The PDK used here is ASAP7 with modified .lib files: the timing, capacitance and power values were changed, while the .lef, .gds and wire RC files are unchanged. All results below are for the modified .lib, and differ from what the original PDK gives.

<file path="src/rtl/ofdm_rx_frame_ctrl_pkg.sv">
// rtl/ofdm_rx_frame_ctrl_pkg.sv - shared state type and default constants for the OFDM RX frame controller
package ofdm_rx_ctrl_pkg;

    typedef enum logic [2:0] {
        ST_IDLE,
        ST_INIT,
        ST_SEARCH,
        ST_RECEIVE,
        ST_DRAIN,
        ST_DONE
    } ctrl_state_t;

    localparam int unsigned SEQUENCE_LENGTH_DEF        = 20;
    localparam int unsigned LEVEL_WIDTH_DEF            = 16;
    localparam int unsigned COARSE_ALIGNMENT_LEVEL_DEF = 11000;
    localparam int unsigned INIT_CYCLES_DEF            = 4;
    localparam int unsigned SEARCH_TIMEOUT_DEF         = 65535;
    localparam int unsigned GAP_TIMEOUT_DEF            = 2560;

    function automatic int unsigned max_u(input int unsigned a, input int unsigned b);
        return (a > b) ? a : b;
    endfunction

endpackage

</file>
<file path="src/rtl/ofdm_rx_frame_ctrl_if.sv">
// rtl/ofdm_rx_frame_ctrl_if.sv - control/status link between the frame controller and the RX datapath
interface ofdm_rx_frame_ctrl_if #(
    parameter int unsigned level_width_c = 16
);
    logic                     align_found;
    logic                     rcv_data_start;
    logic                     rcv_data_valid;
    logic                     dp_init;
    logic [level_width_c-1:0] dp_min_level;

    modport master (
        input  align_found,
        input  rcv_data_start,
        input  rcv_data_valid,
        output dp_init,
        output dp_min_level
    );

    modport slave (
        output align_found,
        output rcv_data_start,
        output rcv_data_valid,
        input  dp_init,
        input  dp_min_level
    );
endinterface

</file>
<file path="src/rtl/ofdm_rx_timeout_cnt.sv">
// rtl/ofdm_rx_timeout_cnt.sv - free-running supervision timer with a runtime-selected limit
module ofdm_rx_timeout_cnt #(
    parameter int unsigned max_limit_c = 65535,
    parameter int unsigned cnt_width_c = $clog2(max_limit_c + 1)
) (
    input  logic                   sys_clk,
    input  logic                   sys_rst,
    input  logic                   clear,
    input  logic                   en,
    input  logic [cnt_width_c-1:0] limit,
    output logic                   expired
);
    logic [cnt_width_c-1:0] count_q;

    always_ff @(posedge sys_clk) begin
        if (sys_rst) begin
            count_q <= '0;
        end else if (clear) begin
            count_q <= '0;
        end else if (en) begin
            count_q <= count_q + cnt_width_c'(1);
        end
    end

    // Flags the last cycle of the window so the owner acts exactly limit cycles after a clear.
    assign expired = en && (count_q == (limit - cnt_width_c'(1)));
endmodule

</file>
<file path="src/rtl/ofdm_rx_frame_ctrl.sv">
// rtl/ofdm_rx_frame_ctrl.sv - frame-level sequencer: datapath init, threshold programming, symbol counting, timeouts
module ofdm_rx_frame_ctrl
    import ofdm_rx_ctrl_pkg::*;
#(
    parameter int unsigned sequence_length_c        = SEQUENCE_LENGTH_DEF,
    parameter int unsigned level_width_c            = LEVEL_WIDTH_DEF,
    parameter int unsigned coarse_alignment_level_c = COARSE_ALIGNMENT_LEVEL_DEF,
    parameter int unsigned init_cycles_c            = INIT_CYCLES_DEF,
    parameter int unsigned search_timeout_c         = SEARCH_TIMEOUT_DEF,
    parameter int unsigned gap_timeout_c            = GAP_TIMEOUT_DEF,
    parameter int unsigned sym_width_c              = $clog2(sequence_length_c + 1)
) (
    input  logic                     sys_clk,
    input  logic                     sys_rst,
    input  logic                     enable,
    input  logic [level_width_c-1:0] cfg_min_level,
    input  logic                     cfg_load,
    ofdm_rx_frame_ctrl_if.master     dp,
    output logic                     frame_active,
    output logic [sym_width_c-1:0]   sym_count,
    output logic                     frame_done,
    output logic                     timeout_err
);
    localparam int unsigned tmr_max_c   = max_u(search_timeout_c, gap_timeout_c);
    localparam int unsigned tmr_width_c = $clog2(tmr_max_c + 1);
    localparam int unsigned init_width_c = $clog2(init_cycles_c + 1);

    ctrl_state_t state_q, state_d;
    logic [init_width_c-1:0]  init_cnt_q;
    logic [level_width_c-1:0] shadow_q;
    logic [tmr_width_c-1:0]   tmr_limit;
    logic tmr_clear, tmr_en, tmr_expired;
    logic sym_inc, timeout_d, init_entry, rcv_entry;

    assign tmr_limit = (state_q == ST_SEARCH) ? tmr_width_c'(search_timeout_c)
                                              : tmr_width_c'(gap_timeout_c);

    ofdm_rx_timeout_cnt #(
        .max_limit_c (tmr_max_c),
        .cnt_width_c (tmr_width_c)
    ) u_timer (
        .sys_clk (sys_clk),
        .sys_rst (sys_rst),
        .clear   (tmr_clear),
        .en      (tmr_en),
        .limit   (tmr_limit),
        .expired (tmr_expired)
    );

    always_comb begin
        state_d   = state_q;
        tmr_clear = 1'b1;
        tmr_en    = 1'b0;
        sym_inc   = 1'b0;
        timeout_d = 1'b0;
        unique case (state_q)
            ST_IDLE: begin
                if (enable) state_d = ST_INIT;
            end
            ST_INIT: begin
                if (init_cnt_q == init_width_c'(init_cycles_c - 1)) state_d = ST_SEARCH;
            end
            ST_SEARCH: begin
                tmr_clear = 1'b0;
                tmr_en    = 1'b1;
                if (dp.align_found) begin
                    state_d   = ST_RECEIVE;
                    tmr_clear = 1'b1;
                end else if (tmr_expired) begin
                    state_d   = ST_INIT;
                    timeout_d = 1'b1;
                end
            end
            ST_RECEIVE: begin
                tmr_clear = 1'b0;
                tmr_en    = 1'b1;
                // A start in the same cycle as expiry counts as activity and beats the timeout.
                if (dp.rcv_data_start) begin
                    sym_inc   = 1'b1;
                    tmr_clear = 1'b1;
                    if (sym_count == sym_width_c'(sequence_length_c - 1)) state_d = ST_DRAIN;
                end else if (tmr_expired) begin
                    state_d   = ST_INIT;
                    timeout_d = 1'b1;
                end
            end
            ST_DRAIN: begin
                tmr_clear = 1'b0;
                tmr_en    = 1'b1;
                if (!dp.rcv_data_valid) begin
                    state_d = ST_DONE;
                end else if (tmr_expired) begin
                    state_d   = ST_INIT;
                    timeout_d = 1'b1;
                end
            end
            ST_DONE: begin
                state_d = enable ? ST_INIT : ST_IDLE;
            end
            default: state_d = ST_IDLE;
        endcase
        if (!enable) begin
            state_d   = ST_IDLE;
            timeout_d = 1'b0;
            sym_inc   = 1'b0;
        end
    end

    assign init_entry = (state_d == ST_INIT) && (state_q != ST_INIT);
    assign rcv_entry  = (state_d == ST_RECEIVE) && (state_q == ST_SEARCH);

    always_ff @(posedge sys_clk) begin
        if (sys_rst) begin
            state_q         <= ST_IDLE;
            init_cnt_q      <= '0;
            shadow_q        <= level_width_c'(coarse_alignment_level_c);
            dp.dp_min_level <= level_width_c'(coarse_alignment_level_c);
            dp.dp_init      <= 1'b1;
            frame_active    <= 1'b0;
            sym_count       <= '0;
            frame_done      <= 1'b0;
            timeout_err     <= 1'b0;
        end else begin
            state_q <= state_d;
            if (cfg_load) shadow_q <= cfg_min_level;
            // Threshold only moves at INIT entry; a write landing on that edge is taken directly.
            if (init_entry) dp.dp_min_level <= cfg_load ? cfg_min_level : shadow_q;
            if ((state_q == ST_INIT) && (state_d == ST_INIT)) begin
                init_cnt_q <= init_cnt_q + init_width_c'(1);
            end else begin
                init_cnt_q <= '0;
            end
            if (init_entry || rcv_entry) begin
                sym_count <= '0;
            end else if (sym_inc && (sym_count != sym_width_c'(sequence_length_c))) begin
                sym_count <= sym_count + sym_width_c'(1);
            end
            dp.dp_init   <= (state_d == ST_IDLE) || (state_d == ST_INIT);
            frame_active <= (state_d == ST_RECEIVE);
            frame_done   <= (state_d == ST_DONE);
            timeout_err  <= timeout_d;
        end
    end
endmodule
</file>
<file path="src/flat_wrapper.sv">
// flat-port wrapper written by rule: the top's interface ports become plain ports
module ofdm_rx_frame_ctrl_flat import ofdm_rx_ctrl_pkg::*;
#(
    parameter int unsigned sequence_length_c        = SEQUENCE_LENGTH_DEF,
    parameter int unsigned level_width_c            = LEVEL_WIDTH_DEF,
    parameter int unsigned coarse_alignment_level_c = COARSE_ALIGNMENT_LEVEL_DEF,
    parameter int unsigned init_cycles_c            = INIT_CYCLES_DEF,
    parameter int unsigned search_timeout_c         = SEARCH_TIMEOUT_DEF,
    parameter int unsigned gap_timeout_c            = GAP_TIMEOUT_DEF,
    parameter int unsigned sym_width_c              = $clog2(sequence_length_c + 1)
)
  (sys_clk, sys_rst, enable, cfg_min_level, cfg_load, frame_active, sym_count, frame_done, timeout_err, dp_align_found, dp_rcv_data_start, dp_rcv_data_valid, dp_dp_init, dp_dp_min_level);
  ofdm_rx_frame_ctrl_if #(.level_width_c(level_width_c)) dp_i ();
  input  logic sys_clk;
  input  logic sys_rst;
  input  logic enable;
  input  logic [level_width_c-1:0] cfg_min_level;
  input  logic cfg_load;
  output logic frame_active;
  output logic [sym_width_c-1:0] sym_count;
  output logic frame_done;
  output logic timeout_err;
  input wire logic [$bits(dp_i.align_found)-1:0] dp_align_found;
  input wire logic [$bits(dp_i.rcv_data_start)-1:0] dp_rcv_data_start;
  input wire logic [$bits(dp_i.rcv_data_valid)-1:0] dp_rcv_data_valid;
  output wire logic [$bits(dp_i.dp_init)-1:0] dp_dp_init;
  output wire logic [$bits(dp_i.dp_min_level)-1:0] dp_dp_min_level;
  assign dp_i.align_found = dp_align_found;
  assign dp_i.rcv_data_start = dp_rcv_data_start;
  assign dp_i.rcv_data_valid = dp_rcv_data_valid;
  assign dp_dp_init = dp_i.dp_init;
  assign dp_dp_min_level = dp_i.dp_min_level;
  ofdm_rx_frame_ctrl #(.sequence_length_c(sequence_length_c), .level_width_c(level_width_c), .coarse_alignment_level_c(coarse_alignment_level_c), .init_cycles_c(init_cycles_c), .search_timeout_c(search_timeout_c), .gap_timeout_c(gap_timeout_c), .sym_width_c(sym_width_c)) u_core (.sys_clk(sys_clk), .sys_rst(sys_rst), .enable(enable), .cfg_min_level(cfg_min_level), .cfg_load(cfg_load), .dp(dp_i), .frame_active(frame_active), .sym_count(sym_count), .frame_done(frame_done), .timeout_err(timeout_err));
endmodule
</file>
<file path="config.mk">
export PLATFORM = asap7
export DESIGN_NAME = ofdm_rx_frame_ctrl_flat
export DESIGN_NICKNAME = d
export VERILOG_FILES = /design/src/rtl/ofdm_rx_frame_ctrl_pkg.sv /design/src/rtl/ofdm_rx_frame_ctrl_if.sv /design/src/rtl/ofdm_rx_timeout_cnt.sv /design/src/rtl/ofdm_rx_frame_ctrl.sv /design/src/flat_wrapper.sv
export SDC_FILE = /design/constraint.sdc
export NUM_CORES = 1
export LEC_CHECK = 0
export BUFFER_PORTS_ARGS = -buffer_cell BUFx4_ASAP7_75t_R
export CORE_UTILIZATION = 49
export CORNER = TC
export CTS_CLUSTER_DIAMETER = 25
export DETAILED_ROUTE_END_ITERATION = 7
export GPL_TIMING_DRIVEN = 0
export HOLD_SLACK_MARGIN = 8.0
export PLACE_DENSITY = 0.83
export SYNTH_ARGS = -nofsm -noshare
export SYNTH_HDL_FRONTEND = slang
export SYNTH_SLANG_ARGS = --single-unit
export TC_NLDM_LIB_FILES = /design/modified/asap7sc7p5t_AO_RVT_TT_nldm_211120.lib /design/modified/asap7sc7p5t_INVBUF_RVT_TT_nldm_220122.lib /design/modified/asap7sc7p5t_OA_RVT_TT_nldm_211120.lib /design/modified/asap7sc7p5t_SIMPLE_RVT_TT_nldm_211120.lib /design/modified/asap7sc7p5t_SEQ_RVT_TT_nldm_220123.lib
</file>
<file path="constraint.sdc">
# times in ps, capacitances in fF
create_clock -name sys_clk -period 350 [get_ports sys_clk]
set_clock_uncertainty 20 [all_clocks]
set_input_delay 17.5 -clock sys_clk [delete_from_list [all_inputs] [get_ports sys_clk]]
set_output_delay 17.5 -clock sys_clk [all_outputs]
set_load 0.5 [all_outputs]
</file>
<file path="asap7_excerpts/config.mk">
# Excerpt of asap7/config.mk
# The design's config.mk overrides what is set with ?=.
export DONT_USE_CELLS          = *x1p*_ASAP7* *xp*_ASAP7*
export DONT_USE_CELLS          += SDF* ICG*
export IO_PLACER_H             ?= M4
export IO_PLACER_V             ?= M5
export MIN_ROUTING_LAYER       ?= M2
export MIN_CLK_ROUTING_LAYER   ?= M4
export MAX_ROUTING_LAYER       ?= M7
</file>
<file path="asap7_excerpts/tech.lef">
# Excerpt of asap7/lef/asap7_tech_1x_201209.lef
LAYER M1
  TYPE ROUTING ;
  DIRECTION VERTICAL ;
  PITCH 0.036 ;
  WIDTH 0.018 ;
END M1
LAYER M2
  TYPE ROUTING ;
  DIRECTION HORIZONTAL ;
  WIDTH 0.018 ;
  PITCH 0.045 0.036 ;
END M2
LAYER M3
  TYPE ROUTING ;
  DIRECTION VERTICAL ;
  PITCH 0.036 ;
  WIDTH 0.018 ;
END M3
LAYER M4
  TYPE ROUTING ;
  DIRECTION HORIZONTAL ;
  PITCH 0.048 ;
  WIDTH 0.024 ;
END M4
LAYER M5
  TYPE ROUTING ;
  DIRECTION VERTICAL ;
  PITCH 0.048 ;
  WIDTH 0.024 ;
END M5
LAYER M6
  TYPE ROUTING ;
  DIRECTION HORIZONTAL ;
  PITCH 0.064 ;
  WIDTH 0.032 ;
END M6
LAYER M7
  TYPE ROUTING ;
  DIRECTION VERTICAL ;
  PITCH 0.064 ;
  WIDTH 0.032 ;
  TYPE ROUTING ;
  DIRECTION VERTICAL ;
END M7
# Excerpt of asap7/lef/asap7sc7p5t_28_R_1x_220121a.lef
SITE asap7sc7p5t
  CLASS CORE ;
  SIZE 0.054 BY 0.270 ;
END asap7sc7p5t
</file>
<file path="asap7_excerpts/setRC.tcl">
# Excerpt of asap7/setRC.tcl
# kohm/um and fF/um, for estimates until the routed wires are extracted.
set_layer_rc -layer M2 -resistance 4.62311E-02 -capacitance 1.84542E-01
set_layer_rc -layer M3 -resistance 3.63251E-02 -capacitance 1.53955E-01
set_layer_rc -layer M4 -resistance 2.03083E-02 -capacitance 1.89434E-01
set_layer_rc -layer M5 -resistance 1.93005E-02 -capacitance 1.71593E-01
set_layer_rc -layer M6 -resistance 1.18619E-02 -capacitance 1.76146E-01
set_layer_rc -layer M7 -resistance 1.25311E-02 -capacitance 1.47030E-01
set_wire_rc -signal -resistance 3.23151E-02 -capacitance 1.73323E-01
set_wire_rc -clock -resistance 5.13971E-02 -capacitance 1.44549E-01
</file>
<file path="asap7_excerpts/modified/cells.lib">
/* modified .lib (not the original values) */
/* An excerpt, not the whole library; the values are the modified ones that the flow read. Cells:
   for some kinds of gate, the type with the most instances after synthesis of run 1. Some cells of
   the worst setup path after layout of run 1 are included. Some of that path's arcs have their
   delay table, with only the index points near the path's slews and loads. Of an arc's conditions,
   only those that set its delay on the path are kept. Further tables are examples, with their first
   few index points only. Units and nominal conditions, the same in each file, are given once. Other
   cells, attributes and tables are omitted. */
/* /design/modified/asap7sc7p5t_AO_RVT_TT_nldm_211120.lib (modified) */
library (asap7sc7p5t_AO_RVT_TT_nldm_211120) {
  delay_model : table_lookup;
  capacitive_load_unit (1,ff);
  leakage_power_unit : "1pW";
  time_unit : "1ps";
  voltage_unit : "1V";
  input_threshold_pct_fall : 50;
  input_threshold_pct_rise : 50;
  nom_voltage : 0.7;
  output_threshold_pct_fall : 50;
  output_threshold_pct_rise : 50;
  slew_lower_threshold_pct_fall : 10;
  slew_lower_threshold_pct_rise : 10;
  slew_upper_threshold_pct_fall : 90;
  slew_upper_threshold_pct_rise : 90;
  lu_table_template (delay_template_7x7_x1) {
    variable_1 : input_net_transition;
    variable_2 : total_output_net_capacitance;
  }
  cell (AO21x1_ASAP7_75t_R) {
    area : 0.08748;
    leakage_power () {
      value : 87.3598;
    }
    pin (Y) {
      direction : output;
      function : "(A1 * A2) + (B)";
    }
    pin (A1) {
      direction : input;
      capacitance : 0.494862;
    }
    pin (A2) {
      direction : input;
      capacitance : 0.507318;
    }
    pin (B) {
      direction : input;
      capacitance : 0.507956;
    }
  }
  cell (AO221x1_ASAP7_75t_R) {
    area : 0.1458;
    pin (Y) {
      direction : output;
      function : "(A1 * A2) + (B1 * B2) + (C)";
      timing () {
        related_pin : "A2";
        timing_sense : positive_unate;
        timing_type : combinational;
        when : "(A1 * B1 * !B2 * !C)";
        cell_fall (delay_template_7x7_x1) {
          index_1 ("5, 10");
          index_2 ("0.72, 1.44");
          values ( \
            "28.8482, 32.3455", \
            "30.1178, 33.6397" \
          );
        }
      }
    }
    pin (A1) {
      direction : input;
      capacitance : 0.42;
    }
    pin (A2) {
      direction : input;
      capacitance : 0.389469;
    }
    pin (B1) {
      direction : input;
      capacitance : 0.460874;
    }
    pin (B2) {
      direction : input;
      capacitance : 0.431609;
    }
    pin (C) {
      direction : input;
      capacitance : 0.428676;
    }
  }
  cell (AOI221x1_ASAP7_75t_R) {
    area : 0.20412;
    pin (Y) {
      direction : output;
      function : "(!A1 * !B1 * !C) + (!A1 * !B2 * !C) + (!A2 * !B1 * !C) + (!A2 * !B2 * !C)";
      timing () {
        related_pin : "C";
        timing_sense : negative_unate;
        timing_type : combinational;
        when : "(A1 * !A2 * B1 * !B2)";
        cell_rise (delay_template_7x7_x1) {
          index_1 ("10, 20");
          index_2 ("1.44, 2.88");
          values ( \
            "17.7925, 26.0479", \
            "20.6827, 28.826" \
          );
        }
      }
    }
    pin (A1) {
      direction : input;
      capacitance : 0.785227;
    }
    pin (A2) {
      direction : input;
      capacitance : 0.743561;
    }
    pin (B1) {
      direction : input;
      capacitance : 0.784944;
    }
    pin (B2) {
      direction : input;
      capacitance : 0.748583;
    }
    pin (C) {
      direction : input;
      capacitance : 0.773636;
    }
  }
}
/* /design/modified/asap7sc7p5t_INVBUF_RVT_TT_nldm_220122.lib (modified) */
library (asap7sc7p5t_INVBUF_RVT_TT_nldm_211120) {
  lu_table_template (delay_template_7x7_x1) {
    variable_1 : input_net_transition;
    variable_2 : total_output_net_capacitance;
  }
  cell (BUFx2_ASAP7_75t_R) {
    area : 0.0729;
    leakage_power () {
      value : 76.3986;
    }
    pin (Y) {
      direction : output;
      function : "A";
      timing () {
        related_pin : "A";
        timing_sense : positive_unate;
        timing_type : combinational;
        cell_fall (delay_template_7x7_x1) {
          index_1 ("10, 20");
          index_2 ("1.44, 2.88");
          values ( \
            "13.1003, 15.0961", \
            "15.4923, 17.4324" \
          );
        }
      }
    }
    pin (A) {
      direction : input;
      capacitance : 0.539622;
    }
  }
  cell (INVx1_ASAP7_75t_R) {
    area : 0.04374;
    leakage_power () {
      value : 39.3923;
    }
    pin (Y) {
      direction : output;
      function : "!A";
      timing () {
        related_pin : "A";
        timing_sense : negative_unate;
        timing_type : combinational;
        cell_rise (delay_template_7x7_x1) {
          index_1 ("5, 10");
          index_2 ("0.72, 1.44, 2.88");
          values ( \
            "6.90715, 9.84125, 15.5755", \
            "8.69936, 11.6159, 17.3129" \
          );
        }
      }
    }
    pin (A) {
      direction : input;
      capacitance : 0.421551;
    }
  }
}
/* /design/modified/asap7sc7p5t_OA_RVT_TT_nldm_211120.lib (modified) */
library (asap7sc7p5t_OA_RVT_TT_nldm_211120) {
  lu_table_template (delay_template_7x7_x1) {
    variable_1 : input_net_transition;
    variable_2 : total_output_net_capacitance;
  }
  cell (OA21x2_ASAP7_75t_R) {
    area : 0.10206;
    leakage_power () {
      value : 144.036;
    }
    pin (Y) {
      direction : output;
      function : "(A1 * B) + (A2 * B)";
    }
    pin (A1) {
      direction : input;
      capacitance : 0.515856;
    }
    pin (A2) {
      direction : input;
      capacitance : 0.543949;
    }
    pin (B) {
      direction : input;
      capacitance : 0.532568;
    }
  }
  cell (OA31x2_ASAP7_75t_R) {
    area : 0.2187;
    pin (Y) {
      direction : output;
      function : "(A1 * B1) + (A2 * B1) + (A3 * B1)";
      timing () {
        related_pin : "A3";
        timing_sense : positive_unate;
        timing_type : combinational;
        cell_fall (delay_template_7x7_x1) {
          index_1 ("5, 10, 20");
          index_2 ("1.44, 2.88");
          values ( \
            "19.913, 22.8838", \
            "20.9373, 23.9177", \
            "23.3274, 26.2938" \
          );
        }
      }
    }
    pin (A1) {
      direction : input;
      capacitance : 0.820033;
    }
    pin (A2) {
      direction : input;
      capacitance : 0.824275;
    }
    pin (A3) {
      direction : input;
      capacitance : 0.989185;
    }
    pin (B1) {
      direction : input;
      capacitance : 0.466674;
    }
  }
}
/* /design/modified/asap7sc7p5t_SIMPLE_RVT_TT_nldm_211120.lib (modified) */
library (asap7sc7p5t_SIMPLE_RVT_TT_nldm_211120) {
  lu_table_template (delay_template_7x7_x1) {
    variable_1 : input_net_transition;
    variable_2 : total_output_net_capacitance;
  }
  power_lut_template (power_template_7x7_x1) {
    variable_1 : input_transition_time;
    variable_2 : total_output_net_capacitance;
  }
  cell (AND3x1_ASAP7_75t_R) {
    area : 0.08748;
    leakage_power () {
      value : 87.6612;
    }
    pin (Y) {
      direction : output;
      function : "(A * B * C)";
      timing () {
        related_pin : "A";
        timing_sense : positive_unate;
        timing_type : combinational;
        cell_rise (delay_template_7x7_x1) {
          index_1 ("5, 10, 20");
          index_2 ("0.72, 1.44");
          values ( \
            "15.5513, 18.2368", \
            "16.4713, 19.1904", \
            "18.5062, 21.1471" \
          );
        }
      }
    }
    pin (A) {
      direction : input;
      capacitance : 0.560267;
    }
    pin (B) {
      direction : input;
      capacitance : 0.525364;
    }
    pin (C) {
      direction : input;
      capacitance : 0.524675;
    }
  }
  cell (NAND2x1_ASAP7_75t_R) {
    area : 0.08748;
    leakage_power () {
      value : 52.0042;
    }
    pin (Y) {
      direction : output;
      function : "(!A) + (!B)";
      internal_power () {
        related_pin : "B";
        rise_power (power_template_7x7_x1) {
          index_1 ("5, 10, 20");
          index_2 ("0.72, 1.44");
          values ( \
            "0.217162, 0.225801", \
            "0.208619, 0.215387", \
            "0.200168, 0.205317" \
          );
        }
      }
    }
    pin (A) {
      direction : input;
      capacitance : 0.683226;
    }
    pin (B) {
      direction : input;
      capacitance : 0.683328;
    }
  }
  cell (NAND3x2_ASAP7_75t_R) {
    area : 0.2916;
    pin (Y) {
      direction : output;
      function : "(!A) + (!B) + (!C)";
      timing () {
        related_pin : "C";
        timing_sense : negative_unate;
        timing_type : combinational;
        cell_fall (delay_template_7x7_x1) {
          index_1 ("10, 20, 40");
          index_2 ("1.44, 2.88");
          values ( \
            "10.8499, 13.0222", \
            "12.6318, 14.9852", \
            "15.0567, 17.7063" \
          );
        }
      }
    }
    pin (A) {
      direction : input;
      capacitance : 1.82425;
    }
    pin (B) {
      direction : input;
      capacitance : 1.78322;
    }
    pin (C) {
      direction : input;
      capacitance : 1.64542;
    }
  }
  cell (NOR2x1_ASAP7_75t_R) {
    area : 0.08748;
    leakage_power () {
      value : 49.2377;
    }
    pin (Y) {
      direction : output;
      function : "(!A * !B)";
      timing () {
        related_pin : "A";
        timing_sense : negative_unate;
        timing_type : combinational;
        cell_rise (delay_template_7x7_x1) {
          index_1 ("5, 10");
          index_2 ("0.72, 1.44, 2.88");
          values ( \
            "8.83134, 11.501, 16.7604", \
            "10.2621, 12.9529, 18.2395" \
          );
        }
      }
      internal_power () {
        related_pin : "B";
        rise_power (power_template_7x7_x1) {
          index_1 ("5, 10");
          index_2 ("0.72, 1.44");
          values ( \
            "0.319313, 0.325571", \
            "0.30919, 0.318819" \
          );
        }
      }
    }
    pin (A) {
      direction : input;
      capacitance : 0.720979;
    }
    pin (B) {
      direction : input;
      capacitance : 0.73237;
    }
  }
  cell (OR2x2_ASAP7_75t_R) {
    area : 0.08748;
    leakage_power () {
      value : 138.171;
    }
    pin (Y) {
      direction : output;
      function : "(A) + (B)";
    }
    pin (A) {
      direction : input;
      capacitance : 0.50165;
    }
    pin (B) {
      direction : input;
      capacitance : 0.515556;
    }
  }
  cell (OR3x1_ASAP7_75t_R) {
    area : 0.08748;
    pin (Y) {
      direction : output;
      function : "(A) + (B) + (C)";
      timing () {
        related_pin : "A";
        timing_sense : positive_unate;
        timing_type : combinational;
        cell_fall (delay_template_7x7_x1) {
          index_1 ("20, 40");
          index_2 ("2.88, 5.76");
          values ( \
            "37.1989, 46.9925", \
            "42.5352, 52.3024" \
          );
        }
      }
    }
    pin (A) {
      direction : input;
      capacitance : 0.585594;
    }
    pin (B) {
      direction : input;
      capacitance : 0.547531;
    }
    pin (C) {
      direction : input;
      capacitance : 0.547815;
    }
  }
  cell (XOR2x2_ASAP7_75t_R) {
    area : 0.16038;
    leakage_power () {
      value : 169.899;
    }
    pin (Y) {
      direction : output;
      function : "(A * !B) + (!A * B)";
      timing () {
        related_pin : "A";
        timing_sense : positive_unate;
        timing_type : combinational;
        when : "!B";
        cell_rise (delay_template_7x7_x1) {
          index_1 ("5, 10");
          index_2 ("1.44, 2.88");
          values ( \
            "14.5583, 17.0273", \
            "15.3207, 17.788" \
          );
        }
      }
    }
    pin (A) {
      direction : input;
      capacitance : 0.837962;
    }
    pin (B) {
      direction : input;
      capacitance : 0.884548;
    }
  }
}
/* /design/modified/asap7sc7p5t_SEQ_RVT_TT_nldm_220123.lib (modified) */
library (asap7sc7p5t_SEQ_RVT_TT_nldm_220123) {
  lu_table_template (delay_template_7x7) {
    variable_1 : input_net_transition;
    variable_2 : total_output_net_capacitance;
  }
  power_lut_template (passive_power_template_7x1) {
    variable_1 : input_transition_time;
  }
  cell (DFFHQNx1_ASAP7_75t_R) {
    area : 0.2916;
    leakage_power () {
      value : 121.761;
    }
    pin (QN) {
      direction : output;
      function : "IQN";
      timing () {
        related_pin : "CLK";
        timing_sense : non_unate;
        timing_type : rising_edge;
        cell_fall (delay_template_7x7) {
          index_1 ("10, 20");
          index_2 ("1.44, 2.88");
          values ( \
            "60.2215, 69.7856", \
            "63.9853, 73.5474" \
          );
        }
      }
    }
    pin (CLK) {
      direction : input;
      capacitance : 0.422515;
      internal_power () {
        when : "(!D * !QN)";
        fall_power (passive_power_template_7x1) {
          index_1 ("5, 10");
          values ( \
            "0.700081, 0.695894" \
          );
        }
      }
    }
    pin (D) {
      direction : input;
      capacitance : 0.497352;
    }
    ff (IQN,IQNN) {
      clocked_on : "CLK";
      next_state : "!D";
    }
  }
}
</file>
# results with the modified .lib
### After elaboration in Yosys (flattened, before gate mapping)

Index checks and enable logic that the tools add are counted.

* add/subtract/negate cells: 4
* $mul: 0
* div/mod/pow operators: 0
* $lt $le $gt $ge: 0
* eq/ne operators: 13
* shifts and indexed selects: 0
* mux-type cells: 21
* bitwise operators: 2
* reductions and logical operators: 15

Operator list (number)
* 16-bit 2-to-1 mux: 2
* 3-bit 2-to-1 mux: 7
* 16-bit by 1-bit adder with 16-bit output, second input constant: 1
* 16-bit equality test: 1
* 16-bit by 1-bit subtractor with 16-bit output, second input constant: 1
* 3-bit case mux with 5 select lines: 1
* 3-bit by 2-bit equality test with 1-bit output, second input constant: 4
* 2-bit OR reduction: 5
* 3-bit equality test, second input constant: 3
* 1-bit 2-to-1 mux: 9
* 3-bit by 1-bit equality test with 1-bit output, second input constant: 2
* 3-bit zero test: 2
* 1-bit case mux with 3 select lines: 2
* 5-bit by 1-bit adder with 5-bit output, second input constant: 1
* 5-bit equality test, second input constant: 1
* 1-bit logical AND: 5
* 5-bit != test, second input constant: 1
* 3-bit by 1-bit adder with 3-bit output, second input constant: 1
* 3-bit by 1-bit != test with 1-bit output, second input constant: 1
* 3-bit OR reduction: 1
* 1-bit logical OR: 2
* 1-bit inverter: 2

* flip-flop bits (word level): 63
* bits in latches: 0
* memory bits (writable): 0
* ROM bits: 0
* input port bits: 23
* output and inout bits: 25
* logic and storage cells: 65
* memories kept: 0

### Logic depth before layout (Yosys ltp)

Gate-level depths: netlist of run 1.

* depth in word-level cells: 13
* gate-level depth with buffers: 10
* depth with buffers taken out: 7

### By module

From an unflattened synthesis of run 1, not the netlist that was laid out.

* cells, all modules: 393
* area, all modules: 49.470 µm²

Modules (own cells, without submodules)
* ofdm_rx_frame_ctrl: times used 1, cells an instance 260, area an instance 32.426 µm², sequential area each 13.705 µm²
* ofdm_rx_timeout_cnt: times used 1, cells an instance 133, area an instance 17.044 µm², sequential area each 4.666 µm²

### Worst setup path after synthesis of run 1

No wires, ideal clock.

* path kind: register -> register
* start: reg u_core.state_q[1]
* end: reg, netlist name u_core.dp.dp_min_level[11]
* library setup time: 5.2 ps
* data arrival time: 351.0 ps
* data required time: 324.8 ps
* path slack: -26.1 ps
* cell stages (with the launch flop): 10
* path through: DFFHQNx1 -> INVx2 -> AOI22x1 -> OR5x1 -> OR4x1 -> AOI221x1 -> NAND3x2 -> BUFx6f -> AO221x1 -> BUFx3

* cells in the longest elaborated chain, start to end: 11
* elaborated cells between the ends (all ways): 24
* classes of those cells: 1 x add/sub; 8 x eq/ne; 10 x mux; 5 x reduce/logical

RTL lines
* from (decl): RTL line ofdm_rx_frame_ctrl.sv:28 `ctrl_state_t state_q, state_d;`
* from (signal assigned): RTL line ofdm_rx_frame_ctrl.sv:124 `state_q <= state_d;`
* 3-bit by 2-bit equality test with 1-bit output: RTL line ofdm_rx_frame_ctrl.sv:35, ofdm_rx_frame_ctrl.sv:56
* 16-bit 2-to-1 mux: RTL line ofdm_rx_frame_ctrl.sv:35 `assign tmr_limit = (state_q == ST_SEARCH) ? tmr_width_c'(search_timeout_c)`
* 16-bit by 1-bit subtractor with 16-bit output: RTL line ofdm_rx_timeout_cnt.sv:26 `assign expired = en && (count_q == (limit - cnt_width_c'(1)));`
* 16-bit equality test: RTL line ofdm_rx_timeout_cnt.sv:26
* 1-bit logical AND: RTL line ofdm_rx_timeout_cnt.sv:26
* 3-bit 2-to-1 mux: RTL line ofdm_rx_frame_ctrl.sv:69, ofdm_rx_frame_ctrl.sv:82, ofdm_rx_frame_ctrl.sv:92
* 3-bit 2-to-1 mux (on tied branches): RTL line ofdm_rx_frame_ctrl.sv:66, ofdm_rx_frame_ctrl.sv:78, ofdm_rx_frame_ctrl.sv:90
* 3-bit case mux with 5 select lines: RTL line ofdm_rx_frame_ctrl.sv:56 `unique case (state_q)`
* 3-bit 2-to-1 mux: RTL line ofdm_rx_frame_ctrl.sv:102 `if (!enable) begin`
* 3-bit by 1-bit equality test with 1-bit output: RTL line ofdm_rx_frame_ctrl.sv:109 `assign init_entry = (state_d == ST_INIT) && (state_q != ST_INIT);`
* 1-bit logical AND *: RTL line ofdm_rx_frame_ctrl.sv:109

Every way passes the cells marked *; elsewhere a longest branch is shown, timed or not.
A chain may end at the register's enable or synchronous reset.

### Final worst setup path of run 1

* start: reg u_core.u_timer.count_q[7]
* end: reg, netlist name u_core.dp.dp_min_level[9]

* cells in the longest elaborated chain, start to end: 8
* elaborated cells between the ends (all ways): 10
* classes of those cells: 2 x eq/ne; 6 x mux; 2 x reduce/logical

RTL lines
* from (decl): RTL line ofdm_rx_timeout_cnt.sv:13 `logic [cnt_width_c-1:0] count_q;`
* from (signal assigned): RTL line ofdm_rx_timeout_cnt.sv:21 `count_q <= count_q + cnt_width_c'(1);`
* 16-bit equality test *: RTL line ofdm_rx_timeout_cnt.sv:26
* 1-bit logical AND *: RTL line ofdm_rx_timeout_cnt.sv:26
* 3-bit 2-to-1 mux *: RTL line ofdm_rx_frame_ctrl.sv:69, ofdm_rx_frame_ctrl.sv:82, ofdm_rx_frame_ctrl.sv:92
* 3-bit 2-to-1 mux (on tied branches): RTL line ofdm_rx_frame_ctrl.sv:66, ofdm_rx_frame_ctrl.sv:78, ofdm_rx_frame_ctrl.sv:90
* 3-bit case mux with 5 select lines *: RTL line ofdm_rx_frame_ctrl.sv:56
* 3-bit 2-to-1 mux *: RTL line ofdm_rx_frame_ctrl.sv:102
* 3-bit by 1-bit equality test with 1-bit output *: RTL line ofdm_rx_frame_ctrl.sv:109
* 1-bit logical AND *: RTL line ofdm_rx_frame_ctrl.sv:109

Marked as above.

### Use of the excerpt's cells after synthesis of run 1

Cells by type
* DFFHQNx1: number 63, total area 18.371 µm²
* INVx1: number 37, total area 1.618 µm²
* NOR2x1: number 25, total area 2.187 µm²
* NAND2x1: number 21, total area 1.837 µm²
* AND3x1: number 20, total area 1.750 µm²
* BUFx2: number 19, total area 1.385 µm²
* OR2x2: number 15, total area 1.312 µm²
* OA21x2: number 14, total area 1.429 µm²
* AO21x1: number 12, total area 1.050 µm²
* AO221x1: number 10, total area 1.458 µm²
* AOI221x1: number 9, total area 1.837 µm²
* OR3x1: number 9, total area 0.787 µm²
* XOR2x2: number 5, total area 0.802 µm²
* OA31x2: number 2, total area 0.437 µm²
* NAND3x2: number 1, total area 0.292 µm²
* types not in the excerpt (21): number 76, total area 8.544 µm²
* all cells: number 338, total area 45.096 µm²

### Slew, load and delay along the final worst setup path of run 1

With extracted wires. A load is pins plus wire; the timer also models wire resistance, so a delay can differ from the table's value at that load.

* path kind: register -> register
* launch clock arrival: 38.5 ps

Arc by arc
* DFFHQNx1: pins CLK->QN, transitions rise->fall, input wire delay 0.0 ps, slew at the input 19.5 ps, load 1.58 fF, cell delay 64.7 ps, arrival at the output 103.1 ps
* OR3x1: pins A->Y, transitions fall->fall, input wire delay 0.2 ps, slew at the input 30.0 ps, load 3.39 fF, cell delay 41.3 ps, arrival at the output 144.6 ps
* OR5x1: pins D->Y, transitions fall->fall, input wire delay 0.7 ps, slew at the input 29.3 ps, load 2.56 fF, cell delay 56.5 ps, arrival at the output 201.8 ps
* BUFx3: pins A->Y, transitions fall->fall, input wire delay 0.3 ps, slew at the input 29.0 ps, load 3.17 fF, cell delay 17.7 ps, arrival at the output 219.8 ps
* OA31x2: pins A3->Y, transitions fall->fall, input wire delay 0.5 ps, slew at the input 8.4 ps, load 2.67 fF, cell delay 23.0 ps, arrival at the output 243.3 ps
* AOI221x1: pins C->Y, transitions fall->rise, input wire delay 0.3 ps, slew at the input 15.1 ps, load 2.39 fF, cell delay 24.6 ps, arrival at the output 268.1 ps
* BUFx3: pins A->Y, transitions rise->rise, input wire delay 0.3 ps, slew at the input 39.9 ps, load 4.77 fF, cell delay 19.8 ps, arrival at the output 288.1 ps
* NAND3x2: pins C->Y, transitions rise->fall, input wire delay 0.4 ps, slew at the input 12.9 ps, load 2.57 fF, cell delay 13.1 ps, arrival at the output 301.6 ps
* BUFx3: pins A->Y, transitions fall->fall, input wire delay 0.3 ps, slew at the input 19.4 ps, load 3.00 fF, cell delay 15.5 ps, arrival at the output 317.3 ps
* AO221x1: pins A2->Y, transitions fall->fall, input wire delay 0.7 ps, slew at the input 8.2 ps, load 0.77 fF, cell delay 29.9 ps, arrival at the output 348.0 ps
* BUFx2: pins A->Y, transitions fall->fall, input wire delay 0.1 ps, slew at the input 12.2 ps, load 0.53 fF, cell delay 12.4 ps, arrival at the output 360.4 ps

* data arrival time: 360.4 ps
* data required time: 365.3 ps
* path slack: 4.9 ps

# results with the modified .lib
==> key figures, run 1 <==
Power
  – Power Dens Cells: around 8300 mW/mm²
  – Clock share of power: approximately 30%
  – Logic pwr share: about 14%
  – Net Sw Power: around 0.097 mW
  – Worst vdd ir: a little under 3 mV
  – Sequential share of power: 55.8%
  – Internal cell power: between 0.3 and 0.4 mW
  – LEAKAGE: about 36 nW
  – Power Total: slightly below 0.5 mW
  – Net Sw Frac: between 10% and 20%

Cells and area
  – # diodes: 0
  – Finished layout cell area: ~59 µm²
  – Non-Filler Instances: between 500 and 600
  – Layout Nets: 490
  – Area Growth Syn to Fin: 30.91%
  – Layout cell share with drive strength beyond 1: about half
  – FILL cells: approximately 430
  – Final core utilization: 65.36%

Synthesis
  – Syn_nets: 361
  – Synth Register Bits: between 60 and 70
  – Post-synth ARST share: 0%
  – Seq/Total Area, Yosys: ~41%
  – Yosys warning count: 1
  – Distinct cells, synth: 36
  – Cells after Synth: between 300 and 400
  – Mapped Area: 45.10 µm²
  – Top FF cell, synth: DFFHQNx1
  – Mean Syn Cell Area: ~0.13 µm²

Placement
  – Gpl congestion: between 0.5 and 0.6
  – PortBufs: 47
  – Placed instance area: around 52 µm²
  – Inst Count DP: between 400 and 500
  – Pre-CTS setup slack: -50.20 ps
  – HPWL after detailed placement: around 590 µm

Routing
  – M2 wire length: 348 µm
  – DRT Wirelength: just under 900 µm
  – DR vias: between 3000 and 4000
  – WL/cell: roughly 1.6 µm
  – Post-route DRC: 0
  – Pre-antenna DRT Iters: 3
  – Antenna violation net count after detailed routing: 0
  – M3 routed WL: about 420 µm
  – M4 WL post-DR: between 80 and 90 µm
  – Starting DRT DRC Count: 114
  – Post-DR vias/cell: roughly 6.4

Clocking
  – Clock root buffer master: BUFx2
  – Clock Latency Late Sink: between 30 and 40 ps
  – Max clock buf depth: 2
  – Cts bufs inserted: 9
  – Htree depth: 3
  – Clock Sinks: 63
  – CTS tree: done
  – Clk slew on worst S/H paths: between 15 and 20 ps

Critical path
  – Crit end category: flip-flop
  – Crit path max fanout: 5
  – Crit Path Category: reg2reg
  – CP Data Required Time: 365 ps
  – Worst setup SP type: flip-flop
  – Worst path arrival time: between 300 and 400 ps

STA
  – Setup violators final: 0
  – Final hold violations: 0
  – Worst Tran Pin Value: roughly 60 ps
  – Slew margin rel.: 81.27%
  – Minimum clock period: ~350 ps
  – Crit share post-route: between 90 and 100%
  – Final slew viol count: 0
  – Setup ws final: slightly below 5 ps
  – Max Fclk: between 2000 and 3000 MHz

Floorplanning
  – Die height: roughly 12 µm
  – Chip width: approximately 12 µm
  – Ports: 48
  – Core Box Area: 90.32 µm²
  – # rows: 35
  – Die area: about 130 µm²
  – Initial Utilization: 49.93%

Global routing
  – All-Layer GR Usage: under 10%
  – Gr ovfl total: 0
  – First-pass GRT wire length: around 1.4 mm
  – Pin count of the biggest net entering global routing: 11
  – Vias in the first global route: 3169

Flow run
  – Max cap viols: 0

Hold path
  – Worst hold path type: in2reg

Outcome
  – Status: finished, final reports clean
-- worst max-delay path: stages, from the launching register on --
cell      delay (ps)
DFFHQNx1          65
OR3x1             41
OR5x1             57
BUFx3             18
OA31x2            23
AOI221x1          25
BUFx3             20
NAND3x2           13
BUFx3             15
AO221x1           30
BUFx2             12
-- cells in the mapped netlist, types with 2 or more instances --
library cell	number	area, µm²
AND2x2	15	1.312
AND3x1	20	1.750
AND4x1	9	0.9185
AND4x2	8	0.9331
AND5x1	3	0.3499
AO21x1	12	1.050
AO221x1	10	1.458
AOI21x1	3	0.3499
AOI221x1	9	1.837
BUFx2	19	1.385
BUFx3	6	0.5249
DFFHQNx1	63	18.37
INVx1	37	1.618
NAND2x1	21	1.837
NOR2x1	25	2.187
NOR3x1	2	0.3208
OA211x2	4	0.4666
OA21x2	14	1.429
OA31x2	2	0.4374
OAI21x1	3	0.3499
OR2x2	15	1.312
OR3x1	9	0.7873
OR4x1	8	0.8165
OR5x1	2	0.2333
XNOR2x2	4	0.6415
XOR2x2	5	0.8019
-- cell type report --
type,count,area (µm²),share of cell area (%)
Multi-Input combinational cell,211,22.99,38.95
Inverter,38,1.691,2.865
Timing Repair Buffer,123,10.73,18.18
Tap cell,70,2.041,3.458
Sequential cell,63,18.37,31.12
Clock inverter,2,0.1750,0.2964
Clock buffer,13,1.385,2.346
Buffer,21,1.648,2.791
-- cell usage in the layout (no fill, tap or decap), drive strengths merged, types with 2 or more instances in the layout --
cell	Yosys	layout
AND2	15	15
AND3	20	20
AND4	17	17
AND5	3	3
AO21	12	12
AO221	10	10
AOI21	3	3
AOI221	9	9
BUF	26	157
DFFHQN	63	63
INV	38	40
NAND2	21	21
NAND3	2	2
NOR2	25	25
NOR3	2	2
OA21	14	14
OA211	4	4
OA31	2	2
OAI21	3	3
OR2	15	15
OR3	9	9
OR4	8	8
OR5	2	2
XNOR2	4	4
XOR2	5	5
-- per-stage QoR --
stage / TNS (ps) / hold WS [ps]
finish: 0 / 10.16
global route: -3.495 / 8.190
CTS: 0 / 8.257
detailed placement: -869.6 / 30.30
global placement: -831.2 / 29.48
floorplan: -189.4 / 10.77
-- repair_timing --
| item | CTS | global route |
|---|---|---|
| hold buffers | 52 | 3 |
| gates resized for setup | 0 | 3 |
| pin swaps | 2 | 5 |
| endpoints found under the hold margin | 32 | 3 |
| cloned | 0 | 1 |
| endpoints found under the setup margin | 23 | 18 |
| setup buffers | 7 | 13 |
-- power by group through the flow --
stage	sequential [mW]	combinational, mW	clock, mW
finish	0.273	0.0699	0.146
global route	0.273	0.0731	0.154
CTS	0.273	0.0700	0.147
detailed placement	0.282	0.0584	0
global placement	0.282	0.0578	0
floorplan	0.282	0.0387	0
-- sequential cells by signal, summed over array words and instances (netlist names) --
| signal | cells |
|---|---|
| u_core.frame_done | 1 |
| u_core.dp.dp_init | 1 |
| u_core.sym_count | 5 |
| u_core.dp.dp_min_level | 16 |
| u_core.timeout_err | 1 |
| u_core.u_timer.count_q | 16 |
| u_core.init_cnt_q | 3 |
| u_core.state_q | 3 |
| u_core.frame_active | 1 |
| u_core.shadow_q | 16 |
-- final timing paths --
kind / start / slack [ps] / cells past startpoint / to
max: u_core.u_timer.count_q[7] / 5 / 10 / u_core.dp.dp_min_level[9]
min: cfg_min_level[6] / 10 / 4 / u_core.shadow_q[6]
max reg2reg: u_core.u_timer.count_q[7] / 5 / 10 / u_core.dp.dp_min_level[9]
min reg2reg: u_core.init_cnt_q[0] / 42 / 1 / u_core.init_cnt_q[0]
-- per-layer routing --
metal  share of wire, %  global-route usage [%]  vias up
M7                    0                       0        -
M6                    0                       0        0
M5                  2.6                   2.204        0
M4                   10                   3.074       27
M3                   47                   15.31      172
M2                   40                   18.66     1869
M1                    -                       -     1421
-- cell families (layout without fill, tap and decap cells) --
group	Yosys count	after routing	share of synthesized area, %
DFF	63	63	40.74
AOI/OAI and AO/OA	63	63	18.49
and+or+nand+nor	139	139	29.29
xor gates and xnor gates	9	9	3.201
buffers and inverters	64	197	8.277
No activity file was read; power rests on OpenSTA's default activity.
==> run 2: changes to the inputs <==
--- a/config.mk
+++ b/config.mk
@@ -6,13 +6,15 @@
 export NUM_CORES = 1
 export LEC_CHECK = 0
 export BUFFER_PORTS_ARGS = -buffer_cell BUFx4_ASAP7_75t_R
-export CORE_UTILIZATION = 49
+export CELL_PAD_IN_SITES_DETAIL_PLACEMENT = 0
+export CELL_PAD_IN_SITES_GLOBAL_PLACEMENT = 1
+export CORE_UTILIZATION = 41
 export CORNER = TC
 export CTS_CLUSTER_DIAMETER = 25
 export DETAILED_ROUTE_END_ITERATION = 7
 export GPL_TIMING_DRIVEN = 0
 export HOLD_SLACK_MARGIN = 8.0
-export PLACE_DENSITY = 0.83
+export PLACE_DENSITY = 0.78
 export SYNTH_ARGS = -nofsm -noshare
 export SYNTH_HDL_FRONTEND = slang
 export SYNTH_SLANG_ARGS = --single-unit
# results with the modified .lib
==> run 2 against run 1 <==
Routed wire length shrank 3.3%. Sequential share of layout area shrank 0.36 points. Power hardly changed. Register-to-register slack improved by 5 ps. Combinational power up 3.7%. Sequential power about the same. Fmax rose by 1.4%. Utilization is 9.5 points lower. Clock power is essentially flat. Design area is 1.2% higher. Highest routed layer unchanged. Worst hold slack barely moved. Global-route usage down 0.95 points.
==> key figures, run 2 (synthesis gave the netlist of run 1 again) <==
Outcome
  – Status: finished, final reports clean

Cells and area
  – Commonest non-fill, non-tap cell in the layout: BUFx2
  – Final core utilization: 55.86% (-9.5 points)
  – Layout cell share with drive strength beyond 1: 49.69% (+0.85 points)
  – Regs by FF count: u_core.dp.dp_min_level (16), u_core.shadow_q (16), u_core.u_timer.count_q (16)
  – Area Growth Syn to Fin: 32.46%
  – # diodes: 0 (unchanged)
  – Non-Filler Instances: 555 (+2.6%)
  – Layout Nets: 497 (+1.4%)
  – Most frequent cells in the layout: BUFx2, DFFHQNx1, BUFx4
  – Multi-input gate area: 22.99 µm² (unchanged)
  – Register area: 18.37 µm² (unchanged)
  – Finished layout cell area: 59.73 µm² (+1.2%)
  – FILL cells: 574 (+34%)

Floorplanning
  – Ports: 48 (unchanged)
  – # rows: 38 (+8.6%)
  – Die area: 155.9 µm² (+16%)
  – Core Box Area: 106.9 µm² (+18%)
  – Initial Utilization: 42.17% (-7.8 points)
  – Chip width: 12.49 µm (+7.7%)
  – Die height: 12.49 µm (+7.7%)

STA
  – Minimum clock period: 340.3 ps (-4.798 ps)
  – Crit share post-route: 97.24% (-1.4 points)
  – Worst Tran Pin Value: 59.87 ps (-0.06894 ps)
  – Setup violators final: 0 (unchanged)
  – Final slew viol count: 0 (unchanged)
  – Max Fclk: 2938 MHz (+1.4%)
  – RSZ-0062 raised after global routing: no
  – Sum Neg Setup Slack: 0 ps (unchanged)
  – Slew margin rel.: 81.29% (about the same)
  – Final hold violations: 0 (unchanged)

Routing
  – DR vias: 3390 (-2.8%)
  – Pre-antenna DRT Iters: 4 (+1)
  – DR top layer: M5
  – M2 wire length: 374 µm (+7.5%)
  – WL/cell: 1.528 µm (-5.7%)
  – M4 WL post-DR: 57 µm (-35%)
  – Starting DRT DRC Count: 80 (-30%)
  – Post-route DRC: 0 (unchanged)
  – DRT Wirelength: 848 µm (-3.3%)
  – M3 routed WL: 390 µm (-6.0%)
  – Post-DR vias/cell: 6.108 (-5.3%)
  – Antenna violation net count after detailed routing: 0 (unchanged)

Clocking
  – Max clock buf depth: 2 (unchanged)
  – Cts bufs inserted: 9 (unchanged)
  – Clock root buffer master: BUFx2
  – Clk slew on worst S/H paths: 19 ps (about the same)
  – Clock Sinks: 63 (unchanged)
  – Htree depth: 3 (unchanged)
  – CTS tree: done
  – Clock Latency Late Sink: 39 ps (about the same)

Placement
  – HPWL after detailed placement: 602.5 µm (+1.7%)
  – Inst Count DP: 461 (+1.3%)
  – Placed instance area: 52.11 µm² (+0.34%)
  – Gpl congestion: 0.5119 (-5.2%)
  – PortBufs: 47 (unchanged)

Critical path
  – Max incr delay on CP: 57 ps (-8 ps)
  – Worst setup SP type: flip-flop
  – Crit path buf inv count: 4 (unchanged)
  – CP Data Required Time: 367 ps (+2 ps)
  – Crit end category: flip-flop
  – Worst-path cell chain: BUFx3, OR4x1, OR5x1, OR4x1, AOI221x1, BUFx8, NAND3x2, BUFx6f, AO221x1, BUFx3
  – Crit path max fanout: 10 (+5)
  – Crit Path Category: reg2reg
  – Cell family with most CP delay: simple AND/OR/NAND/NOR gates
  – Max stage delay cell, worst path: DFFHQNx1
  – Worst path arrival time: 357 ps (-3 ps)

Power
  – Worst vdd ir: 3.345 mV (+14%)
  – LEAKAGE: 36.47 nW (+0.32%)
  – Power Dens Cells: 8201 mW/mm² (-1.1%)

Global routing
  – Vias in the first global route: 3249 (+2.5%)
  – Pin count of the biggest net entering global routing: 12 (+1)
  – All-Layer GR Usage: 7.066% (-0.95 points)
  – First-pass GRT wire length: 1.434 mm (+0.35%)
  – Gr ovfl total: 0 (unchanged)

Flow run
  – Max cap viols: 0 (unchanged)

Hold path
  – Worst hold path type: in2reg
## run 2: changes by cell type in the layout (fill, tap and decap cells not counted), sizes merged
cell and delta:
BUF +6, INV +2
## run 2: area by class of cell
cell class / count / area share (%)
plain buffers: 26 / 3.442
multi-input cells: 211 / 38.49
repair buffers: 125 / 18.11
flip-flops and latches: 63 / 30.75
well taps: 76 / 3.710
clock inverters: 4 / 0.6346
inverters: 38 / 2.831
clock buffers: 12 / 2.026
## run 2: path summary, 6_finish.rpt
check                           depth (start not counted)                       from                         end  slack, ps
worst min-delay path                                    4           cfg_min_level[5]          u_core.shadow_q[5]         10
worst min register to register                          1       u_core.init_cnt_q[0]        u_core.init_cnt_q[0]         42
worst max register to register                         10  u_core.u_timer.count_q[2]  u_core.dp.dp_min_level[11]         10
worst max-delay path                                   10  u_core.u_timer.count_q[2]  u_core.dp.dp_min_level[11]         10
## run 2: worst min-delay path, cell delays in order
cell    delay [ps]
BUFx2           10
BUFx4           15
AO21x1          21
OR2x2           22
## run 2: timing repair
item / 4_1_cts / 5_1_grt
setup endpoints to repair: 23 / 5
endpoints found under the hold margin: 35 / 3
gates resized for setup: 0 / 2
cloned: 0 / 0
hold buffers: 62 / 3
pin swaps: 3 / 5
setup buffers: 7 / 6
## run 2: through the flow
step	hold WS (ps)	setup WS (ps)	power (mW)
after floorplan	10.77	-16.16	0.3206
after global placement	29.96	-53.70	0.3405
after detailed placement	30.34	-53.74	0.3407
after CTS	8.156	4.431	0.4912
after global routing	8.474	0.08213	0.5026
final	10.20	9.666	0.4899
## run 2: routing by layer
layer,vias to the layer above,GRT usage (%)
M2,1797,16.21
M5,0,2.680
M4,29,2.592
M7,-,0
M6,0,0
M3,128,13.24
M1,1436,-
## run 2: where the power goes
group	total [mW]	internal (mW)	switching (mW)	leakage, nW
registers	0.273	0.270	0.00271	7.40
clock network	0.145	0.0714	0.0733	1.14
logic	0.0725	0.0477	0.0248	27.9
==> run 3: changes to the inputs <==
--- a/config.mk
+++ b/config.mk
@@ -6,6 +6,7 @@
 export NUM_CORES = 1
 export LEC_CHECK = 0
 export BUFFER_PORTS_ARGS = -buffer_cell BUFx4_ASAP7_75t_R
+export CAP_MARGIN = 10
 export CELL_PAD_IN_SITES_DETAIL_PLACEMENT = 0
 export CELL_PAD_IN_SITES_GLOBAL_PLACEMENT = 1
 export CORE_UTILIZATION = 41
==> constraint.sdc (replaced) <==
# times in ps, capacitances in fF
create_clock -name sys_clk -period 350 [get_ports sys_clk]
set_clock_uncertainty 20 [all_clocks]
set_input_delay 35 -clock sys_clk [delete_from_list [all_inputs] [get_ports sys_clk]]
set_output_delay 35 -clock sys_clk [all_outputs]
set_load 0.5 [all_outputs]
# results with the modified .lib
==> run 3 against run 2 <==
Die area unchanged. Combinational power down 15%. Design area fell by 5.9%. Non-clock buffer count shrank 48. Worst setup slack got worse by 1.1 ps. Clock-buffer cell count stayed put. Worst hold slack improved by 2.5 ps. Critical path depth is the same. Fmax is 0.33% lower. Register-to-register slack barely moved.
==> key figures, run 3 (synthesis gave the netlist of run 1 again) <==
Critical path
  – Crit path max fanout: 10 (unchanged)
  – Max incr delay on CP: 57 ps (about the same)
  – Max stage delay cell, worst path: DFFHQNx1
  – Worst r2r path cells: 10 (unchanged)
  – Worst path arrival time: 358 ps (about the same)
  – Crit Path Category: reg2reg
  – CP Data Required Time: 367 ps (about the same)
  – Worst r2r dst: u_core.dp.dp_min_level[13]
  – Worst setup SP type: flip-flop
  – Cell family with most CP delay: simple AND/OR/NAND/NOR gates
  – Crit end category: flip-flop
  – Worst-path cell chain: BUFx3, OR4x1, OR5x1, OR4x1, AOI221x1, BUFx8, NAND3x2, BUFx6f, AO221x1, BUFx3
  – R2r setup slk: 9 ps (about the same)
  – Crit path buf inv count: 4 (unchanged)
  – Critical R2R Launch: u_core.u_timer.count_q[2]

STA
  – Setup ws final: 8.533 ps (-1.134 ps)
  – Crit share post-route: 97.56% (+0.32 points)
  – RSZ-0062 raised after global routing: no
  – Worst Tran Pin Value: 58.39 ps (-1.485 ps)
  – Max Fclk: 2929 MHz (-0.33%)
  – Minimum clock period: 341.5 ps (+1.134 ps)
  – Slew margin rel.: 81.75% (+0.46 points)
  – Final slew viol count: 0 (unchanged)
  – Final hold violations: 0 (unchanged)
  – Setup violators final: 0 (unchanged)

Cells and area
  – FILL cells: 573 (-0.17%)
  – Regs by FF count: u_core.dp.dp_min_level (16), u_core.shadow_q (16), u_core.u_timer.count_q (16)
  – Layout Nets: 449 (-9.7%)
  – Area Growth Syn to Fin: 24.70%
  – Most frequent cells in the layout: DFFHQNx1, BUFx4, BUFx2
  – Layout cell share with drive strength beyond 1: 44.08% (-5.6 points)
  – Commonest non-fill, non-tap cell in the layout: DFFHQNx1
  – # diodes: 0 (unchanged)

Global routing
  – All-Layer GR Usage: 6.726% (-0.34 points)
  – Pin count of the biggest net entering global routing: 12 (unchanged)
  – First-pass GRT wire length: 1.352 mm (-5.7%)
  – Gr ovfl total: 0 (unchanged)
  – Vias in the first global route: 3033 (-6.6%)

Clocking
  – Clock root buffer master: BUFx2
  – Clock Latency Late Sink: 39 ps (about the same)
  – Cts bufs inserted: 9 (unchanged)
  – CTS tree: done
  – Clock Sinks: 63 (unchanged)
  – Max clock buf depth: 2 (unchanged)
  – Htree depth: 3 (unchanged)
  – Clk slew on worst S/H paths: 20 ps (+2 ps)

Power
  – Worst vdd ir: 3.305 mV (-1.2%)
  – Power Dens Cells: 8506 mW/mm² (+3.7%)
  – Power Total: 0.4784 mW (-2.4%)
  – LEAKAGE: 34.47 nW (-5.5%)

Routing
  – Starting DRT DRC Count: 92 (+15%)
  – M4 WL post-DR: 60 µm (+5.3%)
  – M3 routed WL: 356 µm (-8.7%)
  – Pre-antenna DRT Iters: 4 (unchanged)
  – Post-route DRC: 0 (unchanged)
  – M2 wire length: 354 µm (-5.3%)
  – DR vias: 3128 (-7.7%)
  – Post-DR vias/cell: 6.170 (+1.0%)
  – WL/cell: 1.572 µm (+2.9%)
  – DRT Wirelength: 797 µm (-6.0%)
  – Antenna violation net count after detailed routing: 0 (unchanged)

Floorplanning
  – Die area: 155.9 µm² (unchanged)
  – Initial Utilization: 42.17% (unchanged)
  – Ports: 48 (unchanged)
  – # rows: 38 (unchanged)
  – Die height: 12.49 µm (unchanged)
  – Core Box Area: 106.9 µm² (unchanged)
  – Chip width: 12.49 µm (unchanged)

Hold path
  – Worst Hold Depth: 4 (unchanged)
  – Worst hold path type: in2reg
  – Hold Startpoint: enable
  – Hold Path Sink: u_core.state_q[1]

Placement
  – Gpl congestion: 0.5119 (unchanged)
  – Pre-CTS setup slack: -53.74 ps (unchanged)
  – PortBufs: 47 (unchanged)
  – HPWL after detailed placement: 602.5 µm (unchanged)

Outcome
  – Status: finished, final reports clean

Flow run
  – Max cap viols: 0 (unchanged)
run 3: cell count changes in the layout (fill, tap and decap cells not counted), sizes merged:
cell,delta
BUF,-48
run 3: what timing repair did:
item                                    in CTS  in global routing
pin swaps                                    3                  6
endpoints found under the setup margin      23                  5
endpoints found under the hold margin       19                  0
gates resized for setup                      0                  2
hold buffers                                17                  0
setup buffers                                7                  6
run 3: stage by stage:
stage	area, µm²	std cells	TNS, ps	hold slack (ps)	util, %
3_3_place_gp	52.11	461	-944.1	40.79	48.73
2_1_floorplan	45.10	338	-189.4	28.27	-
6_report	56.24	507	0	12.70	52.59
4_1_cts	55.67	501	0	10.74	52.06
3_5_place_dp	52.11	461	-939.5	42.23	48.73
5_1_grt	56.24	507	0	9.106	52.59
run 3: per-layer routing:
layer,global-route usage (%),part of all wire [%],vias to the layer above
M1,-,-,1340
M4,2.539,7.5,29
M5,2.680,3.3,0
M6,0,0,0
M7,0,0,-
M2,15.59,44,1633
M3,12.31,45,126
run 3: worst reg2reg max path: cells and delay by family (launching register included):
family / cells / stage delay [ps]
compound gates: 2 / 52
simple gates: 4 / 145
buf+inv: 4 / 65
flops: 1 / 57
run 3: power by group:
| group | switching, mW | internal [mW] |
|---|---|---|
| Combinational | 0.0221 | 0.0395 |
| Sequential | 0.00268 | 0.270 |
| Clock | 0.0725 | 0.0714 |
run 3: how the worst max path moves through the flow:
stage | slack, ps | cells after the start | startpoint | endpoint
6_report | 9 | 10 | u_core.u_timer.count_q[2] | u_core.dp.dp_min_level[13]
5_1_grt | 0.1 | 10 | u_core.u_timer.count_q[5] | u_core.dp.dp_min_level[13]
4_1_cts | 4 | 9 | u_core.u_timer.count_q[7] | u_core.dp.dp_min_level[13]
3_5_place_dp | -54 | 9 | u_core.state_q[1] | u_core.sym_count[3]
3_3_place_gp | -54 | 9 | u_core.state_q[1] | u_core.sym_count[3]
2_1_floorplan | -16 | 9 | u_core.state_q[1] | u_core.sym_count[1]
run 3: cell type report:
class	count	area, µm²	area share [%]
timing repair buffer	77	7.319	13.02
inverter	38	1.691	3.008
clock buffer	12	1.210	2.152
clock inverter	4	0.3791	0.6741
multi-input combinational	211	22.99	40.89
tap	76	2.216	3.941
sequential	63	18.37	32.67
buffer	26	2.056	3.656
